==> config.mk <==
export PLATFORM = asap7
export DESIGN_NAME = tlk2711_rx_buf_sched
export DESIGN_NICKNAME = d
export VERILOG_FILES = /design/src/rtl/tlk2711_pkg.sv /design/src/rtl/tlk2711_sched_fifo.sv /design/src/rtl/tlk2711_rx_buf_sched.sv
export SDC_FILE = /design/constraint.sdc
export NUM_CORES = 1
export LEC_CHECK = 0
export ABC_AREA = 1
export BUFFER_PORTS_ARGS = -buffer_cell BUFx4_ASAP7_75t_R
export CAP_MARGIN = 5
export CORE_UTILIZATION = 45
export CORNER = TC
export CTS_CLUSTER_DIAMETER = 50
export DETAILED_ROUTE_END_ITERATION = 8
export PLACE_DENSITY_LB_ADDON = 0.2
export RECOVER_POWER = 25
export SYNTH_ARGS = -nofsm -noshare
export SYNTH_HDL_FRONTEND = slang
export SYNTH_SLANG_ARGS = --single-unit
export TNS_END_PERCENT = 20
==> constraint.sdc <==
# times in ps, capacitances in fF
create_clock -name clk -period 417 [get_ports clk]
set_input_delay 0 -clock clk [delete_from_list [all_inputs] [get_ports clk]]
set_output_delay 0 -clock clk [all_outputs]
set_load 1 [all_outputs]
==> src/rtl/tlk2711_pkg.sv <==
// ============================================================================
// Package : tlk2711_pkg
// Purpose : Shared types and constants for the TLK2711 RX buffer scheduler.
//           Holds the scheduler FSM state encoding, the bit indices of the
//           completion error field, and the width of a completion record.
// Revision: 1.0  initial release
// ============================================================================
`default_nettype none

package tlk2711_pkg;

  // Scheduler FSM states
  typedef enum logic [1:0] {
    ST_IDLE  = 2'd0,
    ST_START = 2'd1,
    ST_ARMED = 2'd2,
    ST_DONE  = 2'd3
  } sched_state_e;

  // Bit positions inside the 2-bit completion error field
  localparam int ERR_LOSS = 0;
  localparam int ERR_TMO  = 1;

  // Completion record = {addr, bytes[31:0], frames[15:0], err[1:0]}
  localparam int STAT_META_W = 32 + 16 + 2;

  function automatic int stat_rec_width(input int addr_width);
    return addr_width + STAT_META_W;
  endfunction

endpackage : tlk2711_pkg

`default_nettype wire

==> src/rtl/tlk2711_sched_fifo.sv <==
// ============================================================================
// Module  : tlk2711_sched_fifo
// Purpose : Synchronous first-word-fall-through FIFO used for the descriptor
//           ring and the completion status queue.
// Ports   : clk, rst      - clock, synchronous active-high reset
//           i_flush       - synchronous flush (same effect as rst)
//           i_push/i_data - write port; ignored when full unless a pop is
//                           accepted in the same cycle
//           i_pop         - read advance; ignored when empty
//           o_data        - head entry (valid while o_empty = 0)
//           o_level       - number of stored entries
//           o_full/o_empty- occupancy flags
// Revision: 1.0  initial release
// ============================================================================
`default_nettype none

module tlk2711_sched_fifo #(
  parameter int WIDTH = 32,
  parameter int DEPTH = 4
) (
  input  logic                     clk,
  input  logic                     rst,
  input  logic                     i_flush,
  input  logic                     i_push,
  input  logic [WIDTH-1:0]         i_data,
  input  logic                     i_pop,
  output logic [WIDTH-1:0]         o_data,
  output logic [$clog2(DEPTH):0]   o_level,
  output logic                     o_full,
  output logic                     o_empty
);

  localparam int AW = $clog2(DEPTH);
  localparam logic [AW:0] FULL_LVL = (AW+1)'(DEPTH);

  logic [WIDTH-1:0] mem_q [DEPTH];
  logic [AW-1:0]    wr_ptr_q;
  logic [AW-1:0]    rd_ptr_q;
  logic [AW:0]      level_q;

  logic w_pop_ok;
  logic w_push_ok;

  assign o_full    = (level_q == FULL_LVL);
  assign o_empty   = (level_q == '0);
  assign o_level   = level_q;
  assign o_data    = mem_q[rd_ptr_q];

  assign w_pop_ok  = i_pop & ~o_empty;
  // A full FIFO still takes a write when the head leaves in the same cycle.
  assign w_push_ok = i_push & (~o_full | w_pop_ok);

  always_ff @(posedge clk) begin
    if (rst || i_flush) begin
      wr_ptr_q <= '0;
      rd_ptr_q <= '0;
      level_q  <= '0;
    end else begin
      if (w_push_ok) wr_ptr_q <= wr_ptr_q + 1'b1;
      if (w_pop_ok)  rd_ptr_q <= rd_ptr_q + 1'b1;
      level_q <= level_q + {{AW{1'b0}}, w_push_ok} - {{AW{1'b0}}, w_pop_ok};
    end
  end

  // Storage carries no reset; only the pointers define what is valid.
  always_ff @(posedge clk) begin
    if (w_push_ok) mem_q[wr_ptr_q] <= i_data;
  end

endmodule : tlk2711_sched_fifo

`default_nettype wire

==> src/rtl/tlk2711_rx_buf_sched.sv <==
// ============================================================================
// Module  : tlk2711_rx_buf_sched
// Purpose : Walks the TLK2711 RX link across a ring of software-supplied DDR
//           buffers. For each descriptor it pulses start/base-address into the
//           RX link, waits for end-of-packet, loss or timeout, and queues a
//           completion record {addr, bytes, frames, err} for the CPU side.
// Ports   : clk, rst           - clock, synchronous active-high reset
//           i_soft_rst         - flush FIFOs, FSM and snapshots
//           i_enable           - run level; low parks in IDLE after current buffer
//           i_timeout          - ARMED cycle limit (0 = no timeout)
//           i_desc_*/o_desc_ready - descriptor push (valid/ready)
//           o_rx_start/o_rx_base_addr/o_rx_soft_rst - RX link control
//           i_rx_interrupt/i_rx_total_packet/i_rx_body_num/i_loss_interrupt
//                              - RX link status
//           o_stat_*/i_stat_ready - completion record FWFT pop interface
//           o_busy, o_ring_level - FSM activity and descriptor count
// Revision: 1.0  initial release
// ============================================================================
`default_nettype none

module tlk2711_rx_buf_sched
  import tlk2711_pkg::*;
#(
  parameter int ADDR_WIDTH = 32,
  parameter int RING_DEPTH = 4,
  parameter int TMO_WIDTH  = 24
) (
  input  logic                          clk,
  input  logic                          rst,
  input  logic                          i_soft_rst,
  input  logic                          i_enable,
  input  logic [TMO_WIDTH-1:0]          i_timeout,
  input  logic                          i_desc_valid,
  input  logic [ADDR_WIDTH-1:0]         i_desc_addr,
  output logic                          o_desc_ready,
  output logic                          o_rx_start,
  output logic [ADDR_WIDTH-1:0]         o_rx_base_addr,
  output logic                          o_rx_soft_rst,
  input  logic                          i_rx_interrupt,
  input  logic [31:0]                   i_rx_total_packet,
  input  logic [15:0]                   i_rx_body_num,
  input  logic                          i_loss_interrupt,
  output logic                          o_stat_valid,
  output logic [ADDR_WIDTH-1:0]         o_stat_addr,
  output logic [31:0]                   o_stat_bytes,
  output logic [15:0]                   o_stat_frames,
  output logic [1:0]                    o_stat_err,
  input  logic                          i_stat_ready,
  output logic                          o_busy,
  output logic [$clog2(RING_DEPTH):0]   o_ring_level
);

  localparam int STAT_W = stat_rec_width(ADDR_WIDTH);
  localparam int LVL_W  = $clog2(RING_DEPTH) + 1;

  sched_state_e state_q, state_d;

  logic [ADDR_WIDTH-1:0] base_q;
  logic [31:0]           snap_total_q;
  logic [15:0]           snap_body_q;
  logic [TMO_WIDTH-1:0]  timer_q;
  logic                  rx_int_prev_q;
  logic [31:0]           bytes_q;
  logic [15:0]           frames_q;
  logic [1:0]            err_q;

  logic                  w_desc_push;
  logic                  w_desc_pop;
  logic [ADDR_WIDTH-1:0] w_desc_head;
  logic                  w_desc_full;
  logic                  w_desc_empty;
  logic [LVL_W-1:0]      w_desc_level;

  logic                  w_stat_push;
  logic [STAT_W-1:0]     w_stat_wdata;
  logic [STAT_W-1:0]     w_stat_rdata;
  logic                  w_stat_full;
  logic                  w_stat_empty;
  logic [LVL_W-1:0]      w_stat_level;

  logic                  w_rx_rise;
  logic                  w_tmo_hit;
  logic [1:0]            w_err_ev;
  logic                  w_done_ev;
  logic                  w_load_base;
  logic                  w_rx_start;
  logic                  w_rx_soft_rst;

  // --------------------------------------------------------------------------
  // Descriptor ring
  // --------------------------------------------------------------------------
  assign o_desc_ready = ~w_desc_full;
  assign w_desc_push  = i_desc_valid & ~w_desc_full;

  tlk2711_sched_fifo #(
    .WIDTH (ADDR_WIDTH),
    .DEPTH (RING_DEPTH)
  ) u_desc_fifo (
    .clk     (clk),
    .rst     (rst),
    .i_flush (i_soft_rst),
    .i_push  (w_desc_push),
    .i_data  (i_desc_addr),
    .i_pop   (w_desc_pop),
    .o_data  (w_desc_head),
    .o_level (w_desc_level),
    .o_full  (w_desc_full),
    .o_empty (w_desc_empty)
  );

  assign o_ring_level = w_desc_level;

  // --------------------------------------------------------------------------
  // Completion status queue
  // --------------------------------------------------------------------------
  assign w_stat_wdata = {base_q, bytes_q, frames_q, err_q};

  tlk2711_sched_fifo #(
    .WIDTH (STAT_W),
    .DEPTH (RING_DEPTH)
  ) u_stat_fifo (
    .clk     (clk),
    .rst     (rst),
    .i_flush (i_soft_rst),
    .i_push  (w_stat_push),
    .i_data  (w_stat_wdata),
    .i_pop   (i_stat_ready),
    .o_data  (w_stat_rdata),
    .o_level (w_stat_level),
    .o_full  (w_stat_full),
    .o_empty (w_stat_empty)
  );

  // Head fields read as zero while the queue holds nothing, so stale or
  // never-written storage is not exposed to the CPU side.
  assign o_stat_valid = ~w_stat_empty;
  always_comb begin
    {o_stat_addr, o_stat_bytes, o_stat_frames, o_stat_err} = '0;
    if (w_stat_level != '0) begin
      {o_stat_addr, o_stat_bytes, o_stat_frames, o_stat_err} = w_stat_rdata;
    end
  end

  // --------------------------------------------------------------------------
  // Completion events
  // --------------------------------------------------------------------------
  // The previous-value register follows the input continuously, so a level
  // still high from the last buffer is not mistaken for a new edge.
  assign w_rx_rise = i_rx_interrupt & ~rx_int_prev_q;
  assign w_tmo_hit = (i_timeout != '0) && (timer_q == i_timeout);

  always_comb begin
    w_err_ev           = '0;
    w_err_ev[ERR_LOSS] = i_loss_interrupt;
    w_err_ev[ERR_TMO]  = w_tmo_hit;
  end

  // Interrupt together with loss counts as a completion; the loss bit stands.
  assign w_done_ev = w_rx_rise | i_loss_interrupt | w_tmo_hit;

  // --------------------------------------------------------------------------
  // FSM
  // --------------------------------------------------------------------------
  always_ff @(posedge clk) begin
    if (rst || i_soft_rst) begin
      state_q <= ST_IDLE;
    end else begin
      state_q <= state_d;
    end
  end

  always_comb begin
    state_d       = state_q;
    w_desc_pop    = 1'b0;
    w_stat_push   = 1'b0;
    w_load_base   = 1'b0;
    w_rx_start    = 1'b0;
    w_rx_soft_rst = 1'b0;
    unique case (state_q)
      ST_IDLE: begin
        if (i_enable && !w_desc_empty) begin
          state_d     = ST_START;
          w_load_base = 1'b1;
        end
      end
      ST_START: begin
        w_desc_pop = 1'b1;
        w_rx_start = 1'b1;
        state_d    = ST_ARMED;
      end
      ST_ARMED: begin
        if (w_done_ev) state_d = ST_DONE;
      end
      ST_DONE: begin
        // Hold here until the CPU makes room for the record.
        if (!w_stat_full) begin
          w_stat_push = 1'b1;
          if (err_q != 2'b00) begin
            w_rx_soft_rst = 1'b1;
            state_d       = ST_IDLE;
          end else if (i_enable && !w_desc_empty) begin
            state_d     = ST_START;
            w_load_base = 1'b1;
          end else begin
            state_d = ST_IDLE;
          end
        end
      end
      default: state_d = ST_IDLE;
    endcase
  end

  // --------------------------------------------------------------------------
  // Datapath: base address, snapshots, timer, completion record
  // --------------------------------------------------------------------------
  always_ff @(posedge clk) begin
    if (rst || i_soft_rst) begin
      base_q        <= '0;
      snap_total_q  <= '0;
      snap_body_q   <= '0;
      timer_q       <= '0;
      rx_int_prev_q <= 1'b0;
      bytes_q       <= '0;
      frames_q      <= '0;
      err_q         <= '0;
    end else begin
      rx_int_prev_q <= i_rx_interrupt;

      // Base is captured on entry to START so it is already stable on the
      // start pulse; the same entry is popped during START.
      if (w_load_base) base_q <= w_desc_head;

      if (state_q == ST_START) begin
        snap_total_q <= i_rx_total_packet;
        snap_body_q  <= i_rx_body_num;
        timer_q      <= '0;
      end else if (state_q == ST_ARMED && timer_q != '1) begin
        timer_q <= timer_q + 1'b1;
      end

      // Modular differences: link counter wrap during a buffer is harmless.
      if (state_q == ST_ARMED && w_done_ev) begin
        bytes_q  <= i_rx_total_packet - snap_total_q;
        frames_q <= i_rx_body_num - snap_body_q;
        err_q    <= w_err_ev;
      end
    end
  end

  assign o_rx_start     = w_rx_start;
  assign o_rx_base_addr = base_q;
  assign o_rx_soft_rst  = w_rx_soft_rst;
  assign o_busy         = (state_q != ST_IDLE);

endmodule : tlk2711_rx_buf_sched

`default_nettype wire

## Yosys cells after proc, flatten, opt, wreduce, memory -nomap -nowiden

Memories as Yosys holds them, arrays and structs flattened. A register that Yosys moved wholly into a read port is not among the register bits.
Index checks and enable logic that the tools add are counted.

| word-level totals | value |
|---|---|
| bits in registers | 139 |
| bits in writable memories | 456 |
| latch bits | 0 |
| memories kept | 2 |
| input bits | 112 |
| output and inout bits | 122 |
| bits in read-only memories | 0 |

Memories:

| memory | words | width | rd ports | clocked after Yosys merged registers in | wr ports | line | source |
|---|---|---|---|---|---|---|---|
| u_stat_fifo.mem_q | 4 | 82 | 1 | 1 | 1 | tlk2711_sched_fifo.sv:36 | `logic [WIDTH-1:0] mem_q [DEPTH];` |
| u_desc_fifo.mem_q | 4 | 32 | 1 | 1 | 1 | tlk2711_sched_fifo.sv:36 |  |

| operators by class | value |
|---|---|
| $mul | 0 |
| eq/ne operators | 10 |
| shift operators | 0 |
| muxes and demuxes | 26 |
| magnitude comparators | 0 |
| divide/modulo/power cells | 0 |
| add/sub/neg operators | 11 |
| bitwise gates (word level) | 15 |
| reduce and logical (&&, ||, !) cells | 15 |

Operators by type and width:

| kind | number |
|---|---|
| $mux 32 | 2 |
| $sub 32x32->32 | 1 |
| $add 24x1->24 const B | 1 |
| $eq 24x24->1 | 1 |
| $ne 24x24->1 const B | 1 |
| $reduce_bool 24->1 | 1 |
| $mux 16 | 1 |
| $sub 16x16->16 | 1 |
| $mux 1 | 15 |
| $mux 2 | 6 |
| $add 2x1->2 const B | 4 |
| $pmux 2 s4 | 1 |
| $add 3x1->3 | 2 |
| $and 1x1->1 | 6 |
| $eq 3x3->1 const B | 2 |
| $logic_not 3->1 | 2 |
| $ne 2x2->1 const B | 3 |
| $sub 3x1->3 | 2 |
| $not 1->1 | 5 |
| $eq 2x2->1 const B | 2 |
| $logic_and 1x1->1 | 4 |
| $or 1x1->1 | 4 |
| $reduce_bool 2->1 | 2 |
| $reduce_and 3->1 | 1 |
| other kinds (7) | 7 |

## Longest topological paths before layout

Gate-level depths: netlist (run 1).

| logic depth | value |
|---|---|
| depth after elaboration | 7 |
| gate-level depth with buffers | 12 |
| gate-level depth less buffers | 10 |

## By module

From an unflattened synthesis (run 1), not the netlist that was laid out.

| unflattened totals | value |
|---|---|
| cell total of the unflattened synthesis | 3897 |
| area total of the unflattened synthesis | 484.989 µm² |

Modules (own cells, without submodules):

| module | cells each | instances | area each (µm²) | sequential area each (µm²) |
|---|---|---|---|---|
| tlk2711_sched_fifo at u_stat_fifo | 1579 | 1 | 211.949 | 98.269 |
| tlk2711_rx_buf_sched | 1670 | 1 | 186.478 | 45.781 |
| tlk2711_sched_fifo at u_desc_fifo | 648 | 1 | 86.561 | 39.949 |

## Least setup slack after synthesis (run 1)

No wires, ideal clock.

| timing path | value |
|---|---|
| kind | register to register |
| from | reg state_q[1] |
| to | reg u_desc_fifo.level_q[1] (netlist: u_desc_fifo.o_level[1]) |
| path buffers | 0 |
| library setup time | 17.6 ps |
| slack | 106.3 ps |
| data arrival time | 293.1 ps |
| clock period less this slack | 310.7 ps |
| stages on the path, launching flop included | 10 |
| cell sequence | DFFHQNx1 -> INVx1 -> NOR2x1 -> INVx2 -> NOR2x1 -> AND2x2 -> AO21x1 -> NAND2x1 -> FAx1 -> AND2x2 |

| between the ends | value |
|---|---|
| cells in the longest elaborated chain, start to end | 7 |

RTL lines:

| item | line | source |
|---|---|---|
| from (decl) | tlk2711_rx_buf_sched.sv:56 | `sched_state_e state_q, state_d;` |
| from (signal assigned) | tlk2711_rx_buf_sched.sv:168 | `state_q <= state_d;` |
| $eq 2x1->1 * | -- |  |
| $mux 1 * | -- |  |
| net o_rx_start | tlk2711_rx_buf_sched.sv:36 | `output logic o_rx_start,` |
| $and 1x1->1 * | tlk2711_sched_fifo.sv:49 | `assign w_pop_ok = i_pop & ~o_empty;` |
| $or 1x1->1 | tlk2711_sched_fifo.sv:51 | `assign w_push_ok = i_push & (~o_full \| w_pop_ok);` |
| $and 1x1->1 | tlk2711_sched_fifo.sv:51 |  |
| $add 3x1->3 | tlk2711_sched_fifo.sv:61 | `level_q <= level_q + {{AW{1'b0}}, w_push_ok} - {{AW{1'b0}}, w_pop_ok};` |
| $sub 3x1->3 * | tlk2711_sched_fifo.sv:61 |  |
| to (signal assigned) | tlk2711_sched_fifo.sv:61 |  |
| to (decl) | tlk2711_sched_fifo.sv:39 | `logic [AW:0] level_q;` |

The timed path passes the listed nets; every way through them passes the cells marked *.
A chain may end at the register's enable or synchronous reset.

## Final worst setup path (run 1)

| timing path | value |
|---|---|
| from | reg u_stat_fifo.level_q[1] (netlist: u_stat_fifo.o_level[1]) |
| to | mem u_stat_fifo.mem_q[2][37] (netlist bit) |

| between the ends | value |
|---|---|
| cells in the longest elaborated chain, start to end | 7 |

RTL lines:

| item | line | source |
|---|---|---|
| from (decl) | tlk2711_sched_fifo.sv:39 |  |
| from (signal assigned) | tlk2711_sched_fifo.sv:61 |  |
| $logic_not 3->1 | tlk2711_sched_fifo.sv:45 | `assign o_empty = (level_q == '0);` |
| $not 1->1 | tlk2711_sched_fifo.sv:49 |  |
| $and 1x1->1 | tlk2711_sched_fifo.sv:49 |  |
| $or 1x1->1 | tlk2711_sched_fifo.sv:51 |  |
| $and 1x1->1 * | tlk2711_sched_fifo.sv:51 |  |
| $mux 1 * | tlk2711_sched_fifo.sv:67 | `if (w_push_ok) mem_q[wr_ptr_q] <= i_data;` |
| $mux 1 (not written as such) * | tlk2711_sched_fifo.sv:67 |  |
| to (decl) | tlk2711_sched_fifo.sv:36 |  |

Mark *: on every way between the ends. The rest lies on a longest branch, timed or not.

==> impl.org, run 1 <==
** Status
- The run finished, with violations left.
- Violated checks :: capacitance limit, slew limit

** Power and ir drop
- Power spread over the standard cell area amounts to 7080 nW/um2.
- For this design the total switching power over the nets is 0.914 mW.
- Worst voltage drop across the vdd grid :: 0.00453 V
- Internal power comes to 2.90 mW.
- In this run switching power makes up 24.0% of total power.
- Lkg Pwr :: 528 nW
- Sequential Power Share :: 51.1%
- The clock network burns 36.9% of the power.
- In this run, the combinational gates consume 12.1% of the power.

** STA
- Share of the clock period used by the worst path :: 96.1%
- Setup Viol. Count Final :: 0
- Across all setup checks in the final design, the least slack found is 16.4 ps.
- The number of max-slew violations in the final report is 100.
- Derived from the worst setup path, the maximum achievable clock frequency is 2500 MHz.
- In the final timing run, aggregate negative setup slack is 0 ps.
- The final hold violation count was 0.
- On the final layout, the worst hold slack is 6.45 ps.
- Setup repair after global routing missed its margin :: no
- The worst path needs 401 ps of the cycle, external delays included.
- Transition time of the tightest slew-check pin :: 494 ps
- Headroom to the max-slew limit came out at -54.5%.
- For the final database, setup skew stands at 12.6 ps.

** Placed design
- Detailed placement ended at an HPWL of 6680 um.
- Routability-driven placement finished with a final weighted congestion of 0.564.
- OpenSTA, run right after detailed placement, puts the worst setup slack at 59.4 ps.
- Port Buf Inserts :: 233
- Once placement finished, the instance area stood at 493 um2.

** Detailed routing
- In the routed design, unresolved DRC markers number 0.
- The routed layout has 32.6k vias.
- Via-to-Cell Ratio :: 7.11
- The first detailed-routing pass took 4 iterations.
- Initial DRC count :: 478
- Post-route antenna net violation count :: 0
- Detailed-routing wirelength on M2 :: 4830 um
- Summed over all nets, wire length on M4 after detailed routing comes to 662 um.
- After detailed routing, the average wire length per cell comes to 2.23 um.
- Summed over all nets, wire length on M3 after detailed routing comes to 4460 um.
- Routed Wire Length :: 10200 um

** Clock tree
- Depth of the CTS H-tree :: 2
- Setup Buffers After CTS :: 0
- Clock latency on the worst-skew pair, taken at its later pin, is 99 ps.
- # clock sinks :: 629
- Clock tree from TritonCTS :: built
- Library cell used as clock root buffer :: BUFx8_ASAP7_75t_R
- The longest clock path from root to sink contains 3 buffers.
- Clock-pin slew was measured on the worst setup and hold paths at 22 ps.
- CTS Buf Count :: 36

** Synthesis
- Of all flip-flops after synthesis, the portion carrying an async set or reset was 0%.
- Average instance area after synthesis :: 0.125 um2
- For this run, the number of Yosys warnings is 1.
- Counting every net in the synthesized netlist gives 3909.
- Combinational family with the most area after synthesis :: compound AO/OA/AOI/OAI gates
- After synthesis the netlist holds a flip-flop and latch count of 629.
- In the synthesized netlist the dominant register cell turns out to be DFFHQNx1_ASAP7_75t_R.
- Synthesized-area fraction occupied by xor and xnor cells :: 4.83%
- Simple-gate share of the synthesized area :: 20.4%
- The synthesized netlist occupies a cell area of 475 um2.
- Register area share after synthesis :: 38.6%
- After synthesis, the netlist uses 37 different library cells.
- Compound-Gate Fraction of Synth Area :: 28.5%
- Post-synthesis adder-cell area fraction :: 0.199%
- Synthesis produced a netlist whose cell count is 3793.

** Floorplan
- Vertical die dimension :: 34.5 um
- The floorplan step defined a die boundary enclosing 1190 um2.
- Core region area :: 1050 um2
- The floorplan has 120 rows.
- Top-Level Pins :: 234
- Horizontal extent of the die :: 34.5 um
- For this configuration, the core starts out at a cell density of 45.2%.

** Layout
- Fin area :: 539 um2
- Summing all flip-flop and latch instances after layout gives 183 um2.
- Fill cells in the final layout number 5584.
- Summing all multi-input logic gate instances after layout gives 256 um2.
- The repair_antennas step left the layout with diodes totalling 0.
- Relative to the synthesized area, the layout overhead comes to 13.4%.
- Cells with a size suffix above 1 make up 32.8% of the layout.
- Cells fill 51.2% of the core in the end.
- At the end of the flow, the number of nets in the layout was 4367.

** Worst setup path
- Worst Path Required :: 494 ps
- Kind of critical path :: flop to flop
- Nature of the critical path startpoint :: flop
- Arrival time worst endpoint :: 477 ps
- The worst setup path is captured at a flop.
- In this run the worst path has a maximum fanout of 78.

** GRT
- Total routing resource utilization after global routing :: 10.1%
- Number of global-route vias before repair :: 29.4k
- Entering global routing, the biggest net connects 165 pins.
- First-pass GRT wire length :: 15800 um
- Total congestion overflow :: 0

** Job
- Max-cap violations in this run came to 1.

** Worst hold path
- Min-delay worst type :: input pin to flop
-- cells by family after synthesis --
| logic type | count (synthesis) |
|---|---|
| AOI/OAI and AO/OA | 1340 |
| and+or+nand+nor | 1087 |
| DFF | 629 |
| buffers and inverters | 589 |
| xor gates and xnor gates | 143 |
| adders and majority gates | 5 |
-- routing by layer --
layer  vias to the layer above  GRT usage, %  share of wire (%)
M1                       13200             -                  -
M2                       17900          27.7                 47
M3                        1187          18.5                 44
M4                         215          1.89                6.5
M5                           2          1.68                2.4
M6                           0             0                  0
M7                           -             0                  0
-- layout make-up --
cell class                      instances  share of cell area (%)
Inverter                              321                    2.64
Sequential cell                       629                    34.1
Clock inverter                          9                   0.295
Clock buffer                           57                    2.74
Tap cell                              301                    1.63
Timing Repair Buffer                  688                    11.1
Multi-Input combinational cell       2575                    47.5
-- worst max-delay path, cell delays in order, from the launching register on --
cell                  delay [ps]
DFFHQNx1_ASAP7_75t_R          70
AND3x1_ASAP7_75t_R            30
OR3x1_ASAP7_75t_R             56
OR3x1_ASAP7_75t_R             51
BUFx4_ASAP7_75t_R             81
NAND2x1_ASAP7_75t_R           34
OA21x2_ASAP7_75t_R            27
-- stage by stage --
step / power [mW] / instances
floorplan: 2.32 / 3793
global placement: 2.40 / 4101
detailed placement: 2.41 / 4101
CTS: 3.83 / 4580
global route: 3.90 / 4580
finish: 3.81 / 4580
-- synthesized netlist by cell type (3+ instances only) --
cell type / n / area share (%)
OAI21x1_ASAP7_75t_R: 120 / 2.9
AO32x1_ASAP7_75t_R: 32 / 0.79
BUFx6f_ASAP7_75t_R: 14 / 0.43
NAND2x1_ASAP7_75t_R: 617 / 11
DFFHQNx1_ASAP7_75t_R: 629 / 39
AND2x2_ASAP7_75t_R: 40 / 0.74
AND3x2_ASAP7_75t_R: 13 / 0.28
XOR2x2_ASAP7_75t_R: 89 / 3.0
NOR2x1_ASAP7_75t_R: 338 / 6.2
OA211x2_ASAP7_75t_R: 31 / 0.76
AO21x1_ASAP7_75t_R: 524 / 9.6
XNOR2x2_ASAP7_75t_R: 52 / 1.8
FAx1_ASAP7_75t_R: 4 / 0.17
OR3x1_ASAP7_75t_R: 15 / 0.28
INVx1_ASAP7_75t_R: 319 / 2.9
NOR3x1_ASAP7_75t_R: 3 / 0.10
BUFx4f_ASAP7_75t_R: 4 / 0.098
BUFx2_ASAP7_75t_R: 221 / 3.4
OA21x2_ASAP7_75t_R: 395 / 8.5
AND3x1_ASAP7_75t_R: 28 / 0.52
BUFx3_ASAP7_75t_R: 29 / 0.53
NAND3x1_ASAP7_75t_R: 9 / 0.30
OR2x2_ASAP7_75t_R: 13 / 0.24
NAND2x2_ASAP7_75t_R: 3 / 0.092
AOI21x1_ASAP7_75t_R: 235 / 5.8
-- power groups by stage --
stage / Clock [mW] / Sequential [mW] / Combinational, mW
2_1_floorplan: 0 / 2.00 / 0.322
3_3_place_gp: 0 / 2.01 / 0.395
3_5_place_dp: 0 / 2.01 / 0.396
4_1_cts: 1.42 / 1.95 / 0.460
5_1_grt: 1.47 / 1.95 / 0.484
6_report: 1.41 / 1.95 / 0.461
-- what timing repair did --
action | in CTS | in global routing
hold buffers | 413 | 0
endpoints found under the hold margin | 239 | 0
gates resized for setup | 0 | 1
endpoints found under the setup margin | 0 | 1
-- cell usage in the layout, fill, tap and decap left out, drive strengths merged --
| cell | instances |
|---|---|
| CKINVDC | 3 |
| OR4 | 1 |
| NAND3 | 10 |
| AO21 | 524 |
| OR3 | 15 |
| FA | 4 |
| AND4 | 2 |
| BUF | 745 |
| OA211 | 31 |
| MAJ | 1 |
| OR2 | 13 |
| XNOR2 | 52 |
| OAI21 | 120 |
| AO32 | 32 |
| AND3 | 41 |
| NAND2 | 620 |
| DFFHQN | 629 |
| AOI211 | 2 |
| AO31 | 1 |
| NOR3 | 5 |
| NOR2 | 339 |
| INV | 327 |
| XOR2 | 91 |
| AND2 | 41 |
| AOI21 | 235 |
| OA21 | 395 |
-- worst paths after layout --
path	start	endpoint	slack, ps	cells after the start
max	u_stat_fifo.o_level[1]	u_stat_fifo.mem_q[2][37]	16	6
max reg2reg	u_stat_fifo.o_level[1]	u_stat_fifo.mem_q[2][37]	16	6
min	i_rx_total_packet[17]	snap_total_q[17]	6	7
min reg2reg	timer_q[3]	timer_q[3]	59	1
-- flip-flops by register name, summed over array words and instances, names as in the netlist, named ones only --
| name | flops |
|---|---|
| err_q | 2 |
| bytes_q | 32 |
| frames_q | 16 |
| o_rx_base_addr | 32 |
| snap_total_q | 32 |
| u_stat_fifo.mem_q | 328 |
| timer_q | 24 |
| rx_int_prev_q | 1 |
| u_stat_fifo.rd_ptr_q | 2 |
| u_desc_fifo.rd_ptr_q | 2 |
| u_stat_fifo.o_level | 3 |
| snap_body_q | 16 |
| u_desc_fifo.mem_q | 128 |
| u_desc_fifo.o_level | 3 |
| state_q | 2 |
| u_desc_fifo.wr_ptr_q | 2 |
| u_stat_fifo.wr_ptr_q | 2 |
(Power assumes the default switching activity.)
==> inputs of run 2 (changes only) <==
--- a/config.mk
+++ b/config.mk
@@ -6,9 +6,9 @@
 export NUM_CORES = 1
 export LEC_CHECK = 0
 export ABC_AREA = 1
-export BUFFER_PORTS_ARGS = -buffer_cell BUFx4_ASAP7_75t_R
+export BUFFER_PORTS_ARGS = -buffer_cell BUFx2_ASAP7_75t_R
 export CAP_MARGIN = 5
-export CORE_UTILIZATION = 45
+export CORE_UTILIZATION = 37
 export CORNER = TC
 export CTS_CLUSTER_DIAMETER = 50
 export DETAILED_ROUTE_END_ITERATION = 8
==> impl.org, run 2 (synthesis results as in run 1) <==
** Detailed routing
- The number of antenna-violating nets in the routed design is 0 (unchanged).
- Average wire per cell in the routed design :: 2.30 um (+3.3%)
- The routed length on M2 came to 5220 um (+7.9%).
- Routed Wire Length :: 10600 um (+4.5%)
- Initial DRC count :: 602 (+26%)
- The number of optimization iterations in the first detailed-route pass is 4 (unchanged).
- DR WL M3 :: 4620 um (+3.7%)
- M4 Wirelength :: 606 um (-8.5%)
- The routed via count divided by cell count is 6.96 (-2.1%).
- The count of vias placed by the detailed router is 32.3k (-0.99%).
- Drt drc :: 0 (unchanged)

** Power and ir drop
- Switching component of the power :: 0.908 mW (-0.69%)
- Sequential Power Share :: 51.1% (about the same)
- The power density over cell area is 7150 nW/um2 (+1.0%).
- The cell-internal power is 2.91 mW (+0.31%).
- Worst voltage drop across the vdd grid :: 0.00332 V (-27%)
- The leakage dissipation was 511 nW (-3.3%).
- The proportion of power drawn by combinational gates came to 11.9% (-0.2 points).
- The clock group share of total power came to 37.0% (about the same).
- Sw Share :: 23.8% (-0.18 points)
- Final total power :: 3.82 mW (about the same)

** Layout
- The antenna diode instance count came to 0 (unchanged).
- Counting flops per register, the top entry is u_stat_fifo.mem_q.
- Relative to the synthesized area, the layout overhead comes to 12.3%.
- The share of the core filled with cells in the final layout is 41.8% (-9.4 points).
- Commonest non-fill, non-tap cells in the layout :: BUFx2_ASAP7_75t_R (685), DFFHQNx1_ASAP7_75t_R (626), NAND2x1_ASAP7_75t_R (618), AO21x1_ASAP7_75t_R (524), OA21x2_ASAP7_75t_R (395)
- Share of post-route cells with drive strength above 1 :: 33.2% (+0.37 points)
- Number of cells in the finished layout apart from fillers :: 4632 (+1.1%)
- The final net count is 4393 (+0.60%).
- The flip-flop count of the largest register, all copies and words added was 328 (unchanged).
- Most frequent standard cell in the layout excluding fill and tap cells :: BUFx2_ASAP7_75t_R
- The total of fill cells in the finished design was 6581 (+18%).
- In the final layout, the registers with the most flip-flops are u_stat_fifo.mem_q (328), u_desc_fifo.mem_q (128).

** STA
- The number of max-slew violations in the final report was 100 (unchanged).
- Setup repair after global routing missed its margin :: no
- The final-layout setup total negative slack was 0 ps (unchanged).
- The final clock period utilization by the worst path is 96.5% (+0.47 points).
- Worst setup skew after layout :: 10.3 ps (-2.26 ps)
- Transition time of the tightest slew-check pin :: 484 ps (-10.8 ps)
- The setup-violating endpoint count in the final report came to 0 (unchanged).
- The final critical delay including setup and external delays was 403 ps (+1.97 ps).
- Slack of the critical path :: 14.4 ps (-1.97 ps)
- The final hold violation count was 0 (unchanged).
- The headroom to the max-slew limit was -51.1% (+3.4 points).
- The upper clock frequency limit was 2480 MHz (-0.49%).

** Placed design
- Final RePlAce weighted congestion :: 0.552 (-2.0%)
- Total instance count after detailed placement :: 4129 (+0.68%)
- The half-perimeter wire length after detailed placement is 7060 um (+5.7%).
- Place WS :: 70.5 ps (+11.1 ps)
- The number of port buffers came to 233 (unchanged).

** GRT
- The largest net degree at the start of global routing was 165 (unchanged).
- The total global-route track usage came to 8.78% (-1.4 points).
- First-pass GRT wire length :: 16200 um (+2.6%)
- The global-route track usage on M2 came to 24.0% (-3.7 points).
- Fraction of M3 tracks used by global routing :: 16.0% (-2.5 points)
- The via count of the first global-routing pass came to 29.1k (-0.81%).
- The aggregate global routing overflow came to 0 (unchanged).
- Most crowded layer after global routing :: M2
- M4 usage :: 1.79% (-0.099 points)

** Worst setup path
- The data required time of the worst path is 496 ps (+3 ps).
- The startpoint identified for the worst register-to-register timing path is state_q[1].
- Nature of the critical path startpoint :: flop
- The endpoint identified for the worst register-to-register timing path is snap_total_q[24].
- Largest driver fanout on the critical path :: 73 (-6.4%)
- Critical path capture point type :: flop
- Arrival time worst endpoint :: 482 ps (+5 ps)
- Number of cells on the worst reg-to-reg path :: 8 (+2)
- The critical path in this run is classified as flop to flop.
- The register-to-register path setup slack was 14 ps (-2 ps).

** Job
- The max-cap check violation count is 1 (unchanged).

** Floorplan
- Vertical die dimension :: 37.8 um (+9.7%)
- Core region area :: 1280 um2 (+21%)
- Starting density of the core :: 37.2% (-7.9 points)
- Top-Level Pins :: 234 (unchanged)
- Horizontal extent of the die :: 37.8 um (+9.7%)
- The total number of placement rows was 132 (+10%).
- The area of the die came to 1430 um2 (+20%).

** Clock tree
- Clk pin slew, worst setup/hold paths :: 18 ps (-4 ps)
- Clock Tree Buf Depth :: 3 (unchanged)
- Clock Latency Late Sink :: 96 ps (-3 ps)
- The number of clock sinks was 629 (unchanged).
- Depth of the CTS H-tree :: 2 (unchanged)
- CTS Buf Count :: 37 (+2.8%)
- TritonCTS built the clock tree.
- The tree is rooted in a BUFx8_ASAP7_75t_R.
- Post-cts resize count :: 0 (unchanged)

** Worst hold path
- Endpoint of the worst hold-timing path :: snap_total_q[7]
- The number of instances on the worst hold path is 6 (-1).
- The min-delay analysis places its worst path in the category input pin to flop.
- Hold Crit Start :: i_rx_total_packet[7]

** Status
- Violated checks :: capacitance limit, slew limit
- Status :: complete, but fails checks
run 2: changes by cell type in the layout (fill, tap and decap cells not counted), moves of 2 or more:
| cell | before | now |
|---|---|---|
| INVx3_ASAP7_75t_R | 5 | 8 |
| INVx2_ASAP7_75t_R | 2 | 0 |
| BUFx4_ASAP7_75t_R | 234 | 0 |
| BUFx6f_ASAP7_75t_R | 14 | 9 |
| BUFx2_ASAP7_75t_R | 422 | 685 |
run 2: power by group through the flow:
stage               clock network (mW)  registers [mW]  logic (mW)
CTS                               1.44            1.95       0.453
global placement                     0            2.01       0.385
floorplan                            0            2.00       0.322
detailed placement                   0            2.01       0.386
global route                      1.48            1.95       0.477
finish                            1.41            1.95       0.453
run 2: worst max-delay path by stage:
stage                     from                      to  slack (ps)  cells past startpoint
floorplan           state_q[1]  u_desc_fifo.o_level[1]         106                      9
global placement    timer_q[0]              bytes_q[6]          74                     10
detailed placement  timer_q[0]              bytes_q[6]          70                     10
CTS                       flop          o_stat_addr[8]          15                      6
global route        state_q[1]        snap_total_q[24]           4                      8
finish              state_q[1]        snap_total_q[24]          14                      8
run 2: timing repair:
| item | CTS | global route |
|---|---|---|
| setup buffers | 0 | 0 |
| setup endpoints to repair | 0 | 0 |
| endpoints found under the hold margin | 248 | 0 |
| hold buffers | 440 | 0 |
run 2: final cells by class:
cell class / instances / area, um2 / share of cell area (%)
repair buffers: 713 / 54.3 / 10.2
clock inverters: 6 / 0.714 / 0.134
clock buffers: 57 / 15.1 / 2.83
well taps: 331 / 9.65 / 1.81
inverters: 321 / 14.2 / 2.67
flip-flops and latches: 629 / 183 / 34.4
multi-input cells: 2575 / 256 / 48.0
run 2: worst max-delay path, stage by stage, from the launching register on:
cell and delay, ps:
DFFHQNx1_ASAP7_75t_R 73, INVx1_ASAP7_75t_R 24, NOR2x1_ASAP7_75t_R 21, INVx3_ASAP7_75t_R 19
BUFx3_ASAP7_75t_R 85, OAI21x1_ASAP7_75t_R 29, BUFx2_ASAP7_75t_R 36, AOI21x1_ASAP7_75t_R 12
BUFx2_ASAP7_75t_R 26
run 2: metrics by stage:
stage	hold slack, ps	area, um2
floorplan	7.02	475
global placement	30.5	487
detailed placement	30.6	487
CTS	0.611	535
global route	3.68	534
finish	12.7	534
run 2: layer usage:
metal / vias to the layer above / part of all wire (%)
M1: 13300 / -
M3: 1050 / 43
M6: 0 / 0
M2: 17700 / 49
M5: 0 / 1.9
M7: - / 0
M4: 191 / 5.7
==> inputs of run 3 (changes only) <==
--- a/config.mk
+++ b/config.mk
@@ -5,8 +5,7 @@
 export SDC_FILE = /design/constraint.sdc
 export NUM_CORES = 1
 export LEC_CHECK = 0
-export ABC_AREA = 1
-export BUFFER_PORTS_ARGS = -buffer_cell BUFx2_ASAP7_75t_R
+export BUFFER_PORTS_ARGS = -buffer_cell BUFx4_ASAP7_75t_R
 export CAP_MARGIN = 5
 export CORE_UTILIZATION = 37
 export CORNER = TC
==> impl.org, run 3 <==
** Status
- Status :: completed

** Layout
- Number of cells in the finished layout apart from fillers :: 4330 (-6.5%)
- In the layout the commonest cells are DFFHQNx1_ASAP7_75t_R (624), NAND2x1_ASAP7_75t_R (523), BUFx2_ASAP7_75t_R (410), OA21x2_ASAP7_75t_R (344), OA211x2_ASAP7_75t_R (337).
- Share of post-route cells with drive strength above 1 :: 44.0% (+11 points)
- The total of fill cells in the finished design was 6130 (-6.9%).
- The register with the most flip-flops in the final layout is u_stat_fifo.mem_q.
- Number of antenna repair diodes :: 0 (unchanged)
- Number of flip-flops in the largest register :: 328 (unchanged)
- Layout area overhead :: 14.8%
- The library cell used most frequently in the layout, excluding fill and tap cells, is DFFHQNx1_ASAP7_75t_R.
- Footprint of the multi-input gates :: 239 um2 (-6.9%)
- Total area of sequential cells :: 184 um2 (about the same)
- Leading registers by flop count :: u_stat_fifo.mem_q (328), u_desc_fifo.mem_q (128)
- Fin nets :: 4096 (-6.8%)

** Clock tree
- The number of buffers between clock root and the deepest sink is 3 (unchanged).
- The TritonCTS buffer count was 37 (unchanged).
- Depth of the CTS H-tree :: 2 (unchanged)
- Clock Latency Late Sink :: 100 ps (+3 ps)
- # clock sinks :: 629 (unchanged)
- TritonCTS built the clock tree.
- Library cell used as clock root buffer :: BUFx8_ASAP7_75t_R
- Clk pin slew, worst setup/hold paths :: 18 ps (about the same)

** Floorplan
- Placement Rows :: 129 (-2.3%)
- Horizontal extent of the die :: 37.0 um (-2.2%)
- Area enclosed by the die boundary :: 1370 um2 (-4.3%)
- The total I/O pin count was 234 (unchanged).
- Vertical die dimension :: 37.0 um (-2.2%)
- Core region area :: 1220 um2 (-4.6%)
- The effective utilization at floorplan was 37.3% (about the same).

** Detailed routing
- Average wire per cell in the routed design :: 2.43 um (+5.8%)
- The starting DRC count in detailed routing was 834 (+39%).
- The count of vias placed by the detailed router was 31.8k (-1.5%).
- The number of antenna-violating nets in the routed design came to 0 (unchanged).
- Via-to-Cell Ratio :: 7.34 (+5.4%)
- The number of optimization iterations in the first detailed-route pass came to 4 (unchanged).
- The count of unresolved DRC violations after routing came to 0 (unchanged).
- Routed Wire Length :: 10500 um (-1.1%)

** Synthesis
- Summed over all instances, the cell type with the most area after synthesis is DFFHQNx1_ASAP7_75t_R.
- Combinational family with the most area after synthesis :: compound AO/OA/AOI/OAI gates
- The xor and xnor area share after synthesis was 4.31% (-0.52 points).
- #FFs+latches synth :: 629 (unchanged)
- The netlist area before placement came to 453 um2 (-4.6%).
- Top cells by area in the synthesized netlist :: DFFHQNx1_ASAP7_75t_R (40%), NAND2x1_ASAP7_75t_R (10%), OA211x2_ASAP7_75t_R (8.7%), OA21x2_ASAP7_75t_R (7.7%), BUFx2_ASAP7_75t_R (4.1%)
- Yosys warnings :: 1 (unchanged)
- Count of cell types in the netlist :: 38 (+2.7%)
- Share of the synthesized area in the top cell type :: 40.4% (+1.8 points)
- Leading cell type by number of instances after synthesis :: DFFHQNx1_ASAP7_75t_R
- Post-synthesis adder-cell area fraction :: 0.759% (+0.56 points)
- Share of synthesized flip-flops with an asynchronous set or reset :: 0% (unchanged)
- Synthesized netlist cell count :: 3503 (-7.6%)
- The post-synthesis compound-gate area fraction is 25.4% (-3.1 points).
- Most frequent cells after synthesis :: DFFHQNx1_ASAP7_75t_R (629), NAND2x1_ASAP7_75t_R (523), OA21x2_ASAP7_75t_R (344)
- The synthesized area per cell came to 0.129 um2 (+3.3%).
- Simple-gate share of the synthesized area :: 22.2% (+1.8 points)
- The portion of the post-synthesis area used by sequential elements is 40.4% (+1.8 points).
- Most common flop cell mapped by yosys :: DFFHQNx1_ASAP7_75t_R
- Synthesized netlist net count :: 3619 (-7.4%)

** STA
- The measured slew at the worst slew-check pin is 260 ps (-224 ps).
- Normalized max-slew margin :: 18.9% (+70 points)
- Slack of the critical path :: 8.78 ps (-5.65 ps)
- Share of the clock period used by the worst path :: 97.9% (+1.4 points)
- Post-layout min period :: 408 ps (+5.65 ps)
- Setup Viol. Count Final :: 0 (unchanged)
- The number of max-slew violations in the final report is 0 (-100%).
- Post-route worst hold slack :: 7.74 ps (-4.96 ps)
- Maximum clock frequency :: 2450 MHz (-1.4%)
- The final hold violation count was 0 (unchanged).
- Worst setup skew after layout :: 11.7 ps (+1.39 ps)
- TNS Setup :: 0 ps (unchanged)
- Setup repair after global routing missed its margin :: no

** GRT
- The wire length of the first global-routing pass is 15800 um (-2.1%).
- Total routing resource utilization after global routing :: 9.06% (+0.29 points)
- Number of global-route vias before repair :: 28.4k (-2.6%)
- The largest net degree at the start of global routing is 101 (-39%).
- Total congestion overflow :: 0 (unchanged)

** Power and ir drop
- The proportion of power drawn by combinational gates is 11.4% (-0.5 points).
- The switching power was 0.898 mW (-1.1%).
- Sw Share :: 23.3% (-0.50 points)
- The peak supply drop is 0.00329 V (-1.0%).
- The cell-internal power is 2.96 mW (+1.7%).
- The proportion of power drawn by flip-flops and latches came to 51.7% (+0.6 points).
- The power density over cell area is 7410 nW/um2 (+3.6%).
- Lkg Pwr :: 546 nW (+7.0%)
- The clock group share of total power is 36.9% (about the same).

** Placed design
- The number of port buffers came to 233 (unchanged).
- The half-perimeter wire length after detailed placement was 6680 um (-5.4%).
- Final RePlAce weighted congestion :: 0.571 (+3.4%)
- Place WS :: 27.1 ps (-43.4 ps)
- Total instance count after detailed placement :: 3862 (-6.5%)

** Job
- Max-capacitance violation count :: 0 (-1)

** Worst setup path
- The arrival time reported for the critical path endpoint was 488 ps (+6 ps).
- CP max-delay cell :: DFFHQNx1_ASAP7_75t_R
- The data required time of the worst path is 497 ps (about the same).
- Nature of the critical path startpoint :: flop
- Sequence of cells on the critical path :: XOR2x2 -> AND4x1 -> AND5x1 -> AND5x1 -> OAI21x1 -> BUFx6f -> AO21x1 -> AOI21x1 -> BUFx2
- The number of cells traversed by the worst register-to-register path came to 9 (+1).
- Among the stages of the critical path, the cell type that occurs most often is AND5x1_ASAP7_75t_R.
- The delay of the slowest cell on the worst path came to 65 ps (-21 ps).
- Critical path capture point type :: flop
- Largest driver fanout on the critical path :: 19 (-74%)
- Kind of critical path :: flop to flop

** Worst hold path
- Worst hold path cell count :: 6 (unchanged)
- Min-delay worst type :: input pin to flop
==> run 3: cell count changes in the layout (fill, tap and decap cells not counted), sizes merged, moves of 97 or more <==
| cell | change |
|---|---|
| AO21 | -343 |
| AOI21 | -124 |
| NOR2 | -192 |
| OA211 | +306 |
| OR3 | +113 |
| OAI21 | -106 |
| NAND2 | -97 |
==> run 3: power by group through the flow <==
stage / sequential, mW / combinational, mW / clock [mW]
after floorplan: 2.05 / 0.297 / 0
after global placement: 2.05 / 0.365 / 0
after detailed placement: 2.05 / 0.367 / 0
after CTS: 1.99 / 0.440 / 1.44
after global routing: 1.99 / 0.465 / 1.49
final: 1.99 / 0.441 / 1.42
==> run 3: timing repair <==
item | in CTS | in global routing
hold buffers | 396 | 0
gates resized for setup | 0 | 2
setup buffers | 0 | 6
endpoints found under the setup margin | 0 | 22
endpoints found under the hold margin | 237 | 0
==> run 3: worst paths after layout <==
kind	from	endpoint	slack (ps)
setup / recovery	timer_q[19]	frames_q[7]	9
hold / removal	i_desc_addr[11]	u_desc_fifo.mem_q[0][11]	8
setup reg to reg	timer_q[19]	frames_q[7]	9
hold reg to reg	u_stat_fifo.mem_q[0][28]	u_stat_fifo.mem_q[0][28]	54
==> run 3: final cells by class <==
| cell class | instances | area share [%] |
|---|---|---|
| Multi-Input combinational cell | 2327 | 45.8 |
| Clock buffer | 59 | 2.90 |
| Tap cell | 323 | 1.81 |
| Clock inverter | 7 | 0.134 |
| Inverter | 293 | 2.47 |
| Sequential cell | 629 | 35.3 |
| Timing Repair Buffer | 692 | 11.6 |
==> run 3: per-stage QoR <==
stage	total power, mW	instance area, um2	util, %
final	3.86	521	42.8
after global routing	3.95	521	42.8
after CTS	3.88	521	42.8
after detailed placement	2.42	476	39.1
after global placement	2.42	476	39.1
after floorplan	2.34	453	-
==> run 3: worst max-delay path: cells and delay by family, from the launching register on <==
kind            cells  cell delay [ps]
compound gates      3               92
buf+inv             2               65
flops               1               65
xor+xnor            1               40
simple gates        3              122
==> run 3: cell families (layout without fill, tap and decap cells) <==
family | count (synthesis) | in the layout
adders and majority gates | 24 | 24
DFF | 629 | 629
buffers and inverters | 547 | 1051
AOI/OAI and AO/OA | 1052 | 1052
and+or+nand+nor | 1129 | 1129
xor gates and xnor gates | 122 | 122
==> run 3: layer usage <==
metal	routed length (um)	global-route usage [%]
M2	5040	24.5
M3	4540	16.4
M4	703	2.11
M5	253	1.50
M6	0	0
M7	0	0
